--- config.mk ---
export PLATFORM = ihp-sg13g2
export DESIGN_NAME = ad9866_wbm
export DESIGN_NICKNAME = d
export VERILOG_FILES = /design/src/rtl/ad9866_pkg.sv /design/src/rtl/sync_cmd_fifo.sv /design/src/rtl/ad9866_wbm.sv
export SDC_FILE = /design/constraint.sdc
export NUM_CORES = 1
export LEC_CHECK = 0
export BUFFER_PORTS_ARGS = -buffer_cell sg13g2_buf_4
export CAP_MARGIN = 20
export CORE_ASPECT_RATIO = 1.1
export CORE_MARGIN = 22
export CORE_UTILIZATION = 45
export DETAILED_ROUTE_END_ITERATION = 10
export GPL_TIMING_DRIVEN = 1
export HOLD_SLACK_MARGIN = 0.05
export PLACE_DENSITY = 0.64
export SYNTH_ARGS = -nofsm -noshare
export SYNTH_HDL_FRONTEND = slang
export SYNTH_SLANG_ARGS = --single-unit
--- constraint.sdc ---
create_clock -name clk_ad9866 -period 1.5 [get_ports clk_ad9866]
set_input_delay 0.3 -clock clk_ad9866 [delete_from_list [all_inputs] [get_ports clk_ad9866]]
set_output_delay 0.3 -clock clk_ad9866 [all_outputs]
set_load 0.01 [all_outputs]
--- src/rtl/ad9866_pkg.sv ---
// Shared constants and FSM state type for the AD9866 Wishbone control master.
package ad9866_pkg;

    localparam int WB_ADR_W = 6;
    localparam int WB_DAT_W = 32;
    localparam int TIMER_W  = 10;
    localparam int ERRCNT_W = 8;

    localparam logic [WB_ADR_W-1:0] ADR_TXGAIN    = 6'h09;
    localparam logic [WB_ADR_W-1:0] ADR_RXGAIN    = 6'h0a;
    localparam logic [WB_ADR_W-1:0] ADR_AD9866_WR = 6'h3b;

    typedef enum logic [1:0] {
        IDLE = 2'd0,
        BUS  = 2'd1,
        GAP  = 2'd2
    } wbm_state_e;

endpackage

--- src/rtl/sync_cmd_fifo.sv ---
// Single-clock showahead FIFO; full/empty come from wrap-bit pointers.
module sync_cmd_fifo #(
    parameter int WIDTH = 38,
    parameter int AW    = 2
) (
    input  logic             clk,
    input  logic             rst_n,
    input  logic             wr_en_i,
    input  logic [WIDTH-1:0] wr_data_i,
    input  logic             rd_en_i,
    output logic [WIDTH-1:0] rd_data_o,
    output logic             full_o,
    output logic             empty_o
);
    localparam int DEPTH = 1 << AW;

    logic [WIDTH-1:0] mem_q [DEPTH];
    logic [AW:0]      wr_ptr_q, rd_ptr_q;
    logic             push, pop;

    assign empty_o   = (wr_ptr_q == rd_ptr_q);
    assign full_o    = (wr_ptr_q[AW] != rd_ptr_q[AW]) &&
                       (wr_ptr_q[AW-1:0] == rd_ptr_q[AW-1:0]);
    // A push while full is refused even if a pop happens in the same cycle.
    assign push      = wr_en_i && !full_o;
    assign pop       = rd_en_i && !empty_o;
    assign rd_data_o = mem_q[rd_ptr_q[AW-1:0]];

    // NOTE: sequential state uses non-blocking assignments so every register samples pre-edge values.
    always_ff @(posedge clk or negedge rst_n) begin
        if (!rst_n) begin
            wr_ptr_q <= '0;
            rd_ptr_q <= '0;
        end else begin
            if (push) wr_ptr_q <= wr_ptr_q + (AW+1)'(1);
            if (pop)  rd_ptr_q <= rd_ptr_q + (AW+1)'(1);
        end
    end

    // NOTE: storage is not reset; the pointers alone define which entries are valid.
    always_ff @(posedge clk) begin
        if (push) mem_q[wr_ptr_q[AW-1:0]] <= wr_data_i;
    end

endmodule

--- src/rtl/ad9866_wbm.sv ---
// Buffers decoded control writes and issues each as a Wishbone classic single write with ack timeout.
module ad9866_wbm
    import ad9866_pkg::*;
#(
    parameter int FIFO_AW       = 2,
    parameter int TIMEOUT       = 255,
    parameter int WB_ADDR_WIDTH = WB_ADR_W,
    parameter int WB_DATA_WIDTH = WB_DAT_W
) (
    input  logic                     clk_ad9866,
    input  logic                     rst_n,
    input  logic [WB_ADDR_WIDTH-1:0] cmd_addr,
    input  logic [WB_DATA_WIDTH-1:0] cmd_data,
    input  logic                     cmd_valid,
    output logic                     cmd_ready,
    output logic [WB_ADDR_WIDTH-1:0] wbm_adr_o,
    output logic [WB_DATA_WIDTH-1:0] wbm_dat_o,
    output logic                     wbm_we_o,
    output logic                     wbm_stb_o,
    output logic                     wbm_cyc_o,
    input  logic                     wbm_ack_i,
    output logic                     busy,
    output logic                     timeout_pulse,
    output logic [ERRCNT_W-1:0]      timeout_cnt
);
    localparam int CMD_W = WB_ADDR_WIDTH + WB_DATA_WIDTH;
    localparam logic [TIMER_W-1:0] TIMER_LAST = TIMER_W'(TIMEOUT - 1);

    wbm_state_e                state_q, state_d;
    logic [WB_ADDR_WIDTH-1:0]  adr_q, adr_d;
    logic [WB_DATA_WIDTH-1:0]  dat_q, dat_d;
    logic                      stb_q, stb_d;
    logic [TIMER_W-1:0]        timer_q, timer_d;
    logic                      pulse_q, pulse_d;
    logic [ERRCNT_W-1:0]       cnt_q, cnt_d;
    logic                      avail_q;

    logic                      fifo_full, fifo_empty, fifo_pop;
    logic [CMD_W-1:0]          fifo_head;

    sync_cmd_fifo #(
        .WIDTH (CMD_W),
        .AW    (FIFO_AW)
    ) u_fifo (
        .clk       (clk_ad9866),
        .rst_n     (rst_n),
        .wr_en_i   (cmd_valid),
        .wr_data_i ({cmd_addr, cmd_data}),
        .rd_en_i   (fifo_pop),
        .rd_data_o (fifo_head),
        .full_o    (fifo_full),
        .empty_o   (fifo_empty)
    );

    always_comb begin
        // NOTE: every always_comb output gets a default first so no path can infer a latch.
        state_d  = state_q;
        adr_d    = adr_q;
        dat_d    = dat_q;
        stb_d    = stb_q;
        timer_d  = timer_q;
        pulse_d  = 1'b0;
        cnt_d    = cnt_q;
        fifo_pop = 1'b0;
        unique case (state_q)
            IDLE: begin
                if (avail_q) begin
                    fifo_pop = 1'b1;
                    {adr_d, dat_d} = fifo_head;
                    stb_d   = 1'b1;
                    timer_d = '0;
                    state_d = BUS;
                end
            end
            BUS: begin
                timer_d = timer_q + TIMER_W'(1);
                if (wbm_ack_i) begin
                    stb_d   = 1'b0;
                    state_d = GAP;
                end else if (timer_q == TIMER_LAST) begin
                    stb_d   = 1'b0;
                    pulse_d = 1'b1;
                    if (cnt_q != '1) cnt_d = cnt_q + ERRCNT_W'(1);
                    state_d = GAP;
                end
            end
            GAP:     state_d = IDLE;
            default: state_d = IDLE;
        endcase
    end

    // avail_q is a registered view of occupancy, giving the two-edge push-to-strobe latency.
    always_ff @(posedge clk_ad9866 or negedge rst_n) begin
        if (!rst_n) begin
            state_q <= IDLE;
            adr_q   <= '0;
            dat_q   <= '0;
            stb_q   <= 1'b0;
            timer_q <= '0;
            pulse_q <= 1'b0;
            cnt_q   <= '0;
            avail_q <= 1'b0;
        end else begin
            state_q <= state_d;
            adr_q   <= adr_d;
            dat_q   <= dat_d;
            stb_q   <= stb_d;
            timer_q <= timer_d;
            pulse_q <= pulse_d;
            cnt_q   <= cnt_d;
            avail_q <= !fifo_empty && !fifo_pop;
        end
    end

    // One register drives cyc, stb and we so they can never disagree.
    assign wbm_adr_o     = adr_q;
    assign wbm_dat_o     = dat_q;
    assign wbm_stb_o     = stb_q;
    assign wbm_cyc_o     = stb_q;
    assign wbm_we_o      = stb_q;
    assign cmd_ready     = !fifo_full;
    assign busy          = !fifo_empty || (state_q != IDLE);
    assign timeout_pulse = pulse_q;
    assign timeout_cnt   = cnt_q;

endmodule

==> flow_summary.yaml, run 1 <==
cts:
  tritoncts: "done"
  clkLatencyLatePin_ps: 300
  ctsResizeCount: 0
  cts_setup_buffers: 0
  cts_buffers: 33
  cts_sinks: 219
  cts-htree-levels: 2
  cts.hold.buffers_added: 0
  root_buffer: "buf_8"
  clockBufferDepth: 3
  path_clk_slew_ps: 30
cells_and_area:
  n_antenna_cell: 0
  nets: 955
  fillers: 1856
  drive_gt1_frac: 0.185
  areaGrowthSynthToFinish_pct: 23.2
floorplan:
  nWellTaps: 0
  dieArea_um2: 57800
  core-area_um2: 38100
  io-pin-count: 94
  dieWidth_um: 231
  initial_core_util: 0.455
  die_h_um: 250
  num_rows: 54
sta:
  hold_viol: 0
  finClkSkew_ps: 6.81
  drv_slew: 0
  tns_ps: 0
  rsz0062_at_grt: "no"
  drv_fanout: 0
  layout_min_cycle_time_ps: 1380
  max_slew.worst_pin.slew_ps: 451
  min_period_over_period: 0.923
  maxSlewHeadroom: 0.820
  whs_ps: 200
  layout_setup_ws_ps: 116
  setup_viol: 0
  fmax_ghz: 0.722
worst_setup_path:
  cp_slowest_cell: "dfrbpq_1"
  worstPathArrival_ps: 1080
  r2r_end: "u_fifo.mem_q[0][31]"
  r2r_start: "u_fifo.wr_ptr_q[0]"
  worstSetupPathType: "flop to output pin"
  path_max_fanout: 5
  crit_required_ps: 1200
  cp_cell_sequence: "xnor2_1 -> and3_2 -> nand2_1 -> buf_4"
  max_stage_delay_ps: 250
  reg2reg_slack_ps: 130
  critPathCaptureType: "output pin"
  worstSetupStartpointType: "flop"
  r2r_cells: 7
global_route:
  antenna_found_initial: 0
  grt_remaining_overflow: 0
  grt_pass1_vias: 6116
  grt_max_degree: 9
  grt_pass1_wl_um: 45300
  grt_util_all_layers: 0.0677
drt:
  drc_errors: 0
  drt-initial-drc-count: 182
  final_antenna_net_count: 0
  vias: 5369
  wire_per_inst_um: 32.1
  avgViaCountPerCell: 5.89
  wl_um: 29300
  first_pass_iters: 4
synthesis:
  yosysSeqAreaShare: 0.619
  yosys_warnings: 1
  synth_cell_types: 34
  syn_inst: 608
  ys_ff_latch: 219
  synth_top_area_frac: 0.619
  synth_top_area_cell: "dfrbpq_1"
  syn_area_um2: 17300
  avgSynthCellArea_um2: 28.5
  synthTopCellsByArea: "dfrbpq_1, mux2_1, mux4_1, buf_8, buf_1"
pwr:
  power_density_nw_per_um2: 1120
  p_leak_uw: 1.22
  clkPwrFrac: 0.194
  power.internal_uw: 19000
  ir_drop_uv: 13400
  p_seq_frac: 0.534
  combinationalPowerShare: 0.272
  swShare: 0.206
  p_sw_uw: 4940
worst_hold_path:
  hp-class: "input port to async pin"
placement:
  post-place-ws_ps: 130
  place_hpwl_um: 22400
  io_buffers: 93
  gp_congestion: 0.518
status:
  status: "complete, no violations"
run:
  cap_violations: 0
## registers in the layout, summed over array words and instances, names as in the netlist
signal / count
avail_q: 1
timer_q: 10
wbm_cyc_o: 1
u_fifo.mem_q: 152
wbm_adr_o: 6
timeout_cnt: 8
u_fifo.wr_ptr_q: 3
u_fifo.rd_ptr_q: 3
timeout_pulse: 1
wbm_dat_o: 32
state_q: 2
## kinds of logic (layout without fill, tap and decap cells)
logic type,Yosys count,count (layout),synth area share
buffers and inverters,55,208,0.0338
AOI/OAI and AO/OA,21,21,0.0125
other,1,152,0.000419
xor gates and xnor gates,10,10,0.00837
muxes,232,232,0.287
DFF,219,219,0.619
and+or+nand+nor,70,70,0.0396
## power by group through the flow
stage / registers, uW / logic, uW / clock network [uW]
finish: 12800 / 6520 / 4650
global route: 13000 / 7050 / 4890
CTS: 12800 / 6640 / 4700
detailed placement: 12900 / 6610 / 0
global placement: 12800 / 6480 / 0
floorplan: 12500 / 4870 / 0
## placed cells by master, fill, tap and decap left out
cell type	Yosys	final
or4_1	1	1
nand2b_1	6	6
nand2_1	13	13
nor2b_1	4	4
tiehi	1	152
mux4_1	38	38
buf_2	10	21
dfrbpq_1	219	219
nand2_2	1	1
nand4_1	3	3
and3_2	1	1
and2_1	1	1
a21oi_1	3	3
or2_1	1	1
nor4_1	3	3
xor2_1	4	4
or3_1	1	1
nor2_1	8	8
nor4_2	1	1
and3_1	1	1
nor3_1	4	4
nor3_2	5	5
buf_8	9	10
mux2_1	194	194
buf_4	6	100
buf_1	18	36
nand3_1	13	13
nand3b_1	2	2
nor2b_2	1	1
buf_16	0	29
a22oi_1	5	5
xnor2_1	6	6
inv_1	12	12
a21o_1	5	5
o21ai_1	8	8
## area by class of cell
| type | instances | area, um2 | share of cell area |
|---|---|---|---|
| Sequential cell | 219 | 10700 | 0.502 |
| Timing Repair Buffer | 162 | 2020 | 0.0946 |
| Multi-Input combinational cell | 333 | 6020 | 0.282 |
| Tie cell | 152 | 1100 | 0.0516 |
| Clock buffer | 34 | 1430 | 0.0671 |
| Inverter | 12 | 65.3 | 0.00306 |
## worst max-delay path, delay by kind of cell (launching register included)
kind | cells | cell delay, ps
buf+inv | 1 | 100
xor+xnor | 1 | 130
flops | 1 | 250
simple gates | 2 | 310
## Yosys cell counts
master,n
a21oi_1,3
mux4_1,38
inv_1,12
nor2b_1,4
and3_1,1
buf_8,9
a21o_1,5
nor2_1,8
nor4_2,1
tiehi,1
or2_1,1
nand4_1,3
buf_1,18
o21ai_1,8
xor2_1,4
nand2b_1,6
mux2_1,194
nand3b_1,2
or4_1,1
xnor2_1,6
and2_1,1
dfrbpq_1,219
nor3_1,4
and3_2,1
nor4_1,3
nand3_1,13
buf_4,6
nor3_2,5
nor2b_2,1
nand2_2,1
a22oi_1,5
buf_2,10
nand2_1,13
or3_1,1
## worst max path at each step
stage	start	to	slack (ps)	depth (start not counted)
floorplan	timer_q[2]	timeout_cnt[6]	320	6
global placement	u_fifo.rd_ptr_q[0]	wbm_dat_o[5]	140	4
detailed placement	u_fifo.rd_ptr_q[0]	wbm_dat_o[5]	130	4
CTS	u_fifo.wr_ptr_q[0]	busy	100	4
global route	u_fifo.wr_ptr_q[0]	u_fifo.mem_q[0][31]	30	7
finish	u_fifo.wr_ptr_q[0]	busy	120	4
## metal layers
metal   wire length, um  GRT usage
Metal5                0          0
Metal4              140          0
Metal3            12900      0.107
Metal2            16300      0.172
## metrics by stage
stage,util,instance area (um2),cells,total power [uW]
2_1_floorplan,-,18400,759,17400
3_3_place_gp,0.523,19900,878,19300
3_5_place_dp,0.523,19900,878,19500
4_1_cts,0.561,21400,912,24200
5_1_grt,0.561,21400,912,25000
6_report,0.561,21400,912,24000
Power figures use the tool's default switching activity.
==> inputs of run 2 (changes only) <==
CTS_BUF_LIST = sg13g2_buf_2   (was unset)
PLACE_DENSITY = 0.67   (was 0.64)
REMOVE_ABC_BUFFERS = 1   (was unset)
==> flow_summary.yaml, run 2 (synthesis gave the netlist of run 1 again) <==
global_route:
  grt_util_all_layers: 0.0720
  top_usage_layer: "Metal2"
  metal2_usage: 0.180
  grt_max_degree: 9
  grt_util_metal4: 0
  grt_pass1_wl_um: 48100
  antenna_found_initial: 1
  use_metal3: 0.115
  grt_pass1_vias: 6475
  grt_remaining_overflow: 0
pwr:
  combinationalPowerShare: 0.308
  power_density_nw_per_um2: 1020
  p_seq_frac: 0.584
  p_leak_uw: 1.19
  clkPwrFrac: 0.108
  ir_drop_uv: 13300
  power.internal_uw: 16900
  p_sw_uw: 4860
  swShare: 0.223
cts:
  tritoncts: "done"
  cts_sinks: 219
  cts_buffers: 61
  path_clk_slew_ps: 60
  clkLatencyLatePin_ps: 460
  clockBufferDepth: 3
  root_buffer: "buf_2"
  cts-htree-levels: 3
drt:
  wire_per_inst_um: 30.4
  first_pass_iters: 4
  vias: 5799
  final_antenna_net_count: 0
  avgViaCountPerCell: 5.72
  drt-initial-drc-count: 237
  drc_errors: 0
  wl_um: 30900
worst_setup_path:
  path_buf_inv: 1
  cp_slowest_cell: "dfrbpq_2"
  worstSetupPathType: "flop to output pin"
  max_stage_delay_ps: 210
  crit_required_ps: 1200
  critPathCaptureType: "output pin"
  cp_cell_sequence: "xnor2_1 -> and3_2 -> nand2_2 -> buf_4"
  path_max_fanout: 4
  worstSetupStartpointType: "flop"
  path_delay_family: "simple AND/OR/NAND/NOR gates"
  worstPathArrival_ps: 1090
placement:
  place_hpwl_um: 22500
  place_area_um2: 19900
  io_buffers: 93
  gp_congestion: 0.523
sta:
  finClkSkew_ps: 20.9
  hold_viol: 0
  min_period_over_period: 0.930
  drv_slew: 0
  max_slew.worst_pin.slew_ps: 443
  fmax_ghz: 0.717
  setup_viol: 0
  drv_fanout: 0
  layout_min_cycle_time_ps: 1390
  maxSlewHeadroom: 0.823
  rsz0062_at_grt: "yes"
  tns_ps: 0
status:
  status: "complete, no violations"
floorplan:
  core-area_um2: 38100
  initial_core_util: 0.455
  io-pin-count: 94
  num_rows: 54
  die_h_um: 250
  nWellTaps: 0
  dieWidth_um: 231
  dieArea_um2: 57800
cells_and_area:
  fillers: 1932
  areaGrowthSynthToFinish_pct: 23.4
  layout_commonest_cell: "dfrbpq_1"
  n_antenna_cell: 0
  final_area_um2: 21400
  drive_gt1_frac: 0.205
  fin_util: 0.561
  nets: 1025
  largest_register_ffs: 152
  layout_common_cells: "dfrbpq_1, mux2_1, tiehi"
  multiInputGateArea_um2: 6020
  seq_area_um2: 10700
worst_hold_path:
  hp-class: "input port to flop"
run:
  cap_violations: 0
run 2: cell types whose count changed in the layout (fill, tap and decap cells not counted), sizes merged:
cell,change
buf,+33
dlygate4sd3,+40
inv,+29
run 2: worst register-to-register path: cells and delay by family, from the launching register on:
family	cells	stage delay [ps]
xor+xnor	1	110
buf+inv	3	390
flops	1	210
mux	1	190
simple gates	3	380
run 2: worst paths after layout:
path / startpoint / to / slack [ps] / cells after the start
worst max register to register: u_fifo.wr_ptr_q[2] / u_fifo.mem_q[1][28] / 110 / 8
worst min register to register: u_fifo.rd_ptr_q[2] / u_fifo.rd_ptr_q[2] / 290 / 1
worst max-delay path: u_fifo.rd_ptr_q[0] / busy / 110 / 4
worst min-delay path: cmd_valid / u_fifo.wr_ptr_q[0] / 130 / 3
max in group asynchronous: rst_n / wbm_dat_o[2] / 610 / 4
min in group asynchronous: rst_n / timer_q[8] / 440 / 2
run 2: metrics by stage:
| stage | setup slack, ps | power (uW) | hold WS (ps) | cells |
|---|---|---|---|---|
| 6_report | 106 | 21800 | 125 | 1014 |
| 5_1_grt | -27.3 | 22800 | 57.5 | 1014 |
| 4_1_cts | 3.62 | 21900 | 51.1 | 1009 |
| 3_5_place_dp | 129 | 19500 | 281 | 875 |
| 3_3_place_gp | 149 | 19300 | 278 | 875 |
| 2_1_floorplan | -1700 | 17500 | 264 | 716 |
run 2: power groups by stage:
stage                     sequential, uW  combinational (uW)  clock [uW]
after global routing               12900                7240        2650
after floorplan                    12800                4670           0
after global placement             12800                6490           0
after detailed placement           12900                6610           0
final                              12700                6720        2350
after CTS                          12800                6770        2380
run 2: final cells by class:
class | count | share of cell area
Inverter | 12 | 0.00305
Clock buffer | 65 | 0.0276
Sequential cell | 219 | 0.502
Timing Repair Buffer | 204 | 0.126
Multi-Input combinational cell | 333 | 0.281
Tie cell | 152 | 0.0516
Clock inverter | 29 | 0.00780
run 2: what timing repair did:
action | 4_1_cts | 5_1_grt
pin swaps | 0 | 5
endpoints found under the hold margin | 132 | 4
hold buffers | 38 | 2
setup buffers | 2 | 3
endpoints found under the setup margin | 2 | 2
gates resized for setup | 2 | 9
run 2: routing by layer:
layer	vias to the layer above	wire length, um
Metal5	-	7
Metal3	66	13700
Metal1	3050	-
Metal2	2681	16700
Metal4	2	449
==> inputs of run 3 (changes only) <==
PLACE_DENSITY = unset   (was 0.67)
PLACE_DENSITY_LB_ADDON = 0.1   (was unset)
==> flow_summary.yaml, run 3 (synthesis gave the netlist of run 1 again) <==
sta:
  tns_ps: 0
  drv_fanout: 0
  finClkSkew_ps: 27.6
  max_slew.worst_pin.slew_ps: 459
  maxSlewHeadroom: 0.817
  fmax_ghz: 0.717
  hold_viol: 0
  min_period_over_period: 0.930
  drv_slew: 0
  layout_min_cycle_time_ps: 1390
  rsz0062_at_grt: "yes"
  whs_ps: 112
  setup_viol: 0
worst_setup_path:
  path_max_fanout: 2
  worstPathArrival_ps: 1090
  cp_cell_sequence: "xnor2_1 -> nand3b_1 -> buf_2 -> buf_4"
  max_stage_delay_ps: 210
  r2r_end: "wbm_dat_o[3]"
  critPathCaptureType: "output pin"
  reg2reg_slack_ps: 130
  r2r_start: "u_fifo.rd_ptr_q[0]"
  cp_slowest_cell: "dfrbpq_2"
  worstSetupStartpointType: "flop"
  crit_required_ps: 1200
  worstSetupPathType: "flop to output pin"
  r2r_cells: 4
global_route:
  grt_pass1_wl_um: 46300
  grt_util_all_layers: 0.0694
  antenna_found_initial: 1
  grt_max_degree: 9
  grt_remaining_overflow: 0
  grt_pass1_vias: 6425
floorplan:
  core-area_um2: 38100
  dieWidth_um: 231
  io-pin-count: 94
  initial_core_util: 0.455
  nWellTaps: 0
  dieArea_um2: 57800
  die_h_um: 250
  num_rows: 54
placement:
  io_buffers: 93
  place_hpwl_um: 21800
  gp_congestion: 0.528
pwr:
  p_leak_uw: 1.19
  ir_drop_uv: 10800
  power_density_nw_per_um2: 1010
drt:
  final_antenna_net_count: 0
  drc_errors: 0
  wire_per_inst_um: 29.4
  drt-initial-drc-count: 183
  avgViaCountPerCell: 5.53
  wl_um: 29900
  first_pass_iters: 4
  vias: 5634
cts:
  root_buffer: "buf_2"
  cts_buffers: 61
  cts_sinks: 219
  clockBufferDepth: 3
  clkLatencyLatePin_ps: 440
  cts-htree-levels: 3
  tritoncts: "done"
  path_clk_slew_ps: 60
worst_hold_path:
  hp-start: "cmd_valid"
  hold_end: "u_fifo.wr_ptr_q[0]"
  hp-class: "input port to flop"
  holdPathStages: 3
cells_and_area:
  areaGrowthSynthToFinish_pct: 23.2
  layout_common_cells: "dfrbpq_1, mux2_1, tiehi"
  layout_commonest_cell: "dfrbpq_1"
  n_antenna_cell: 0
  drive_gt1_frac: 0.199
  nets: 1025
  largest_register_ffs: 152
status:
  status: "complete, no violations"
run:
  cap_violations: 0
[run 3: cell types whose count changed in the layout (fill, tap and decap cells not counted)]
| cell | delta |
|---|---|
| buf_1 | +2 |
| buf_4 | -1 |
| buf_8 | -2 |
| buf_2 | +1 |
| inv_2 | -3 |
| inv_1 | +7 |
[run 3: cell type report]
cell class	count	area [um2]
fill	1947	16700
sequential	219	10700
multi-input combinational	333	6020
timing repair buffer	204	2670
tie	152	1100
clock buffer	65	590
clock inverter	33	183
inverter	12	65.3
[run 3: metrics by stage]
step	util	cell area, um2	worst slack [ps]	power, uW	instances
floorplan	-	17900	-1700	17500	716
global placement	0.522	19900	93.5	19300	875
detailed placement	0.522	19900	116	19500	875
CTS	0.554	21100	11.5	21800	1000
global route	0.561	21400	-14.0	22700	1018
finish	0.561	21400	105	21700	1018
[run 3: timing repair]
item                                   4_1_cts  5_1_grt
setup endpoints to repair                    2        2
gates resized for setup                      3        4
setup buffers                                0        5
hold buffers                                27       13
endpoints found under the hold margin       67       49
pin swaps                                    0        4
[run 3: worst max path at each step]
| stage | start | endpoint | slack (ps) | depth (start not counted) |
|---|---|---|---|---|
| after global routing | u_fifo.wr_ptr_q[2] | cmd_ready | -10 | 4 |
| after detailed placement | u_fifo.rd_ptr_q[0] | wbm_dat_o[23] | 120 | 4 |
| after global placement | u_fifo.rd_ptr_q[0] | wbm_dat_o[30] | 90 | 4 |
| final | u_fifo.wr_ptr_q[2] | cmd_ready | 110 | 4 |
| after CTS | u_fifo.rd_ptr_q[1] | busy | 10 | 4 |
| after floorplan | u_fifo.rd_ptr_q[0] | u_fifo.mem_q[3][0] | -1700 | 5 |
[run 3: power breakdown]
group,switching [uW],total (uW),internal (uW)
Clock,1420,2330,912
Combinational,2320,6630,4310
Sequential,990,12700,11700
Total,4730,21700,16900
[run 3: worst max-delay path: cells and delay by family, from the launching register on]
family	cells	cell delay, ps
xor gates and xnor gates	1	100
buffers and inverters	2	190
DFF	1	210
and+or+nand+nor	1	150
[run 3: routing by layer]
metal / GRT usage / up-vias / routed length [um] / part of all wire
Metal5: 0 / - / 14 / 0.00047
Metal4: 0 / 2 / 205 / 0.0068
Metal3: 0.111 / 28 / 13300 / 0.44
Metal2: 0.174 / 2549 / 16400 / 0.55
Metal1: - / 3055 / - / -
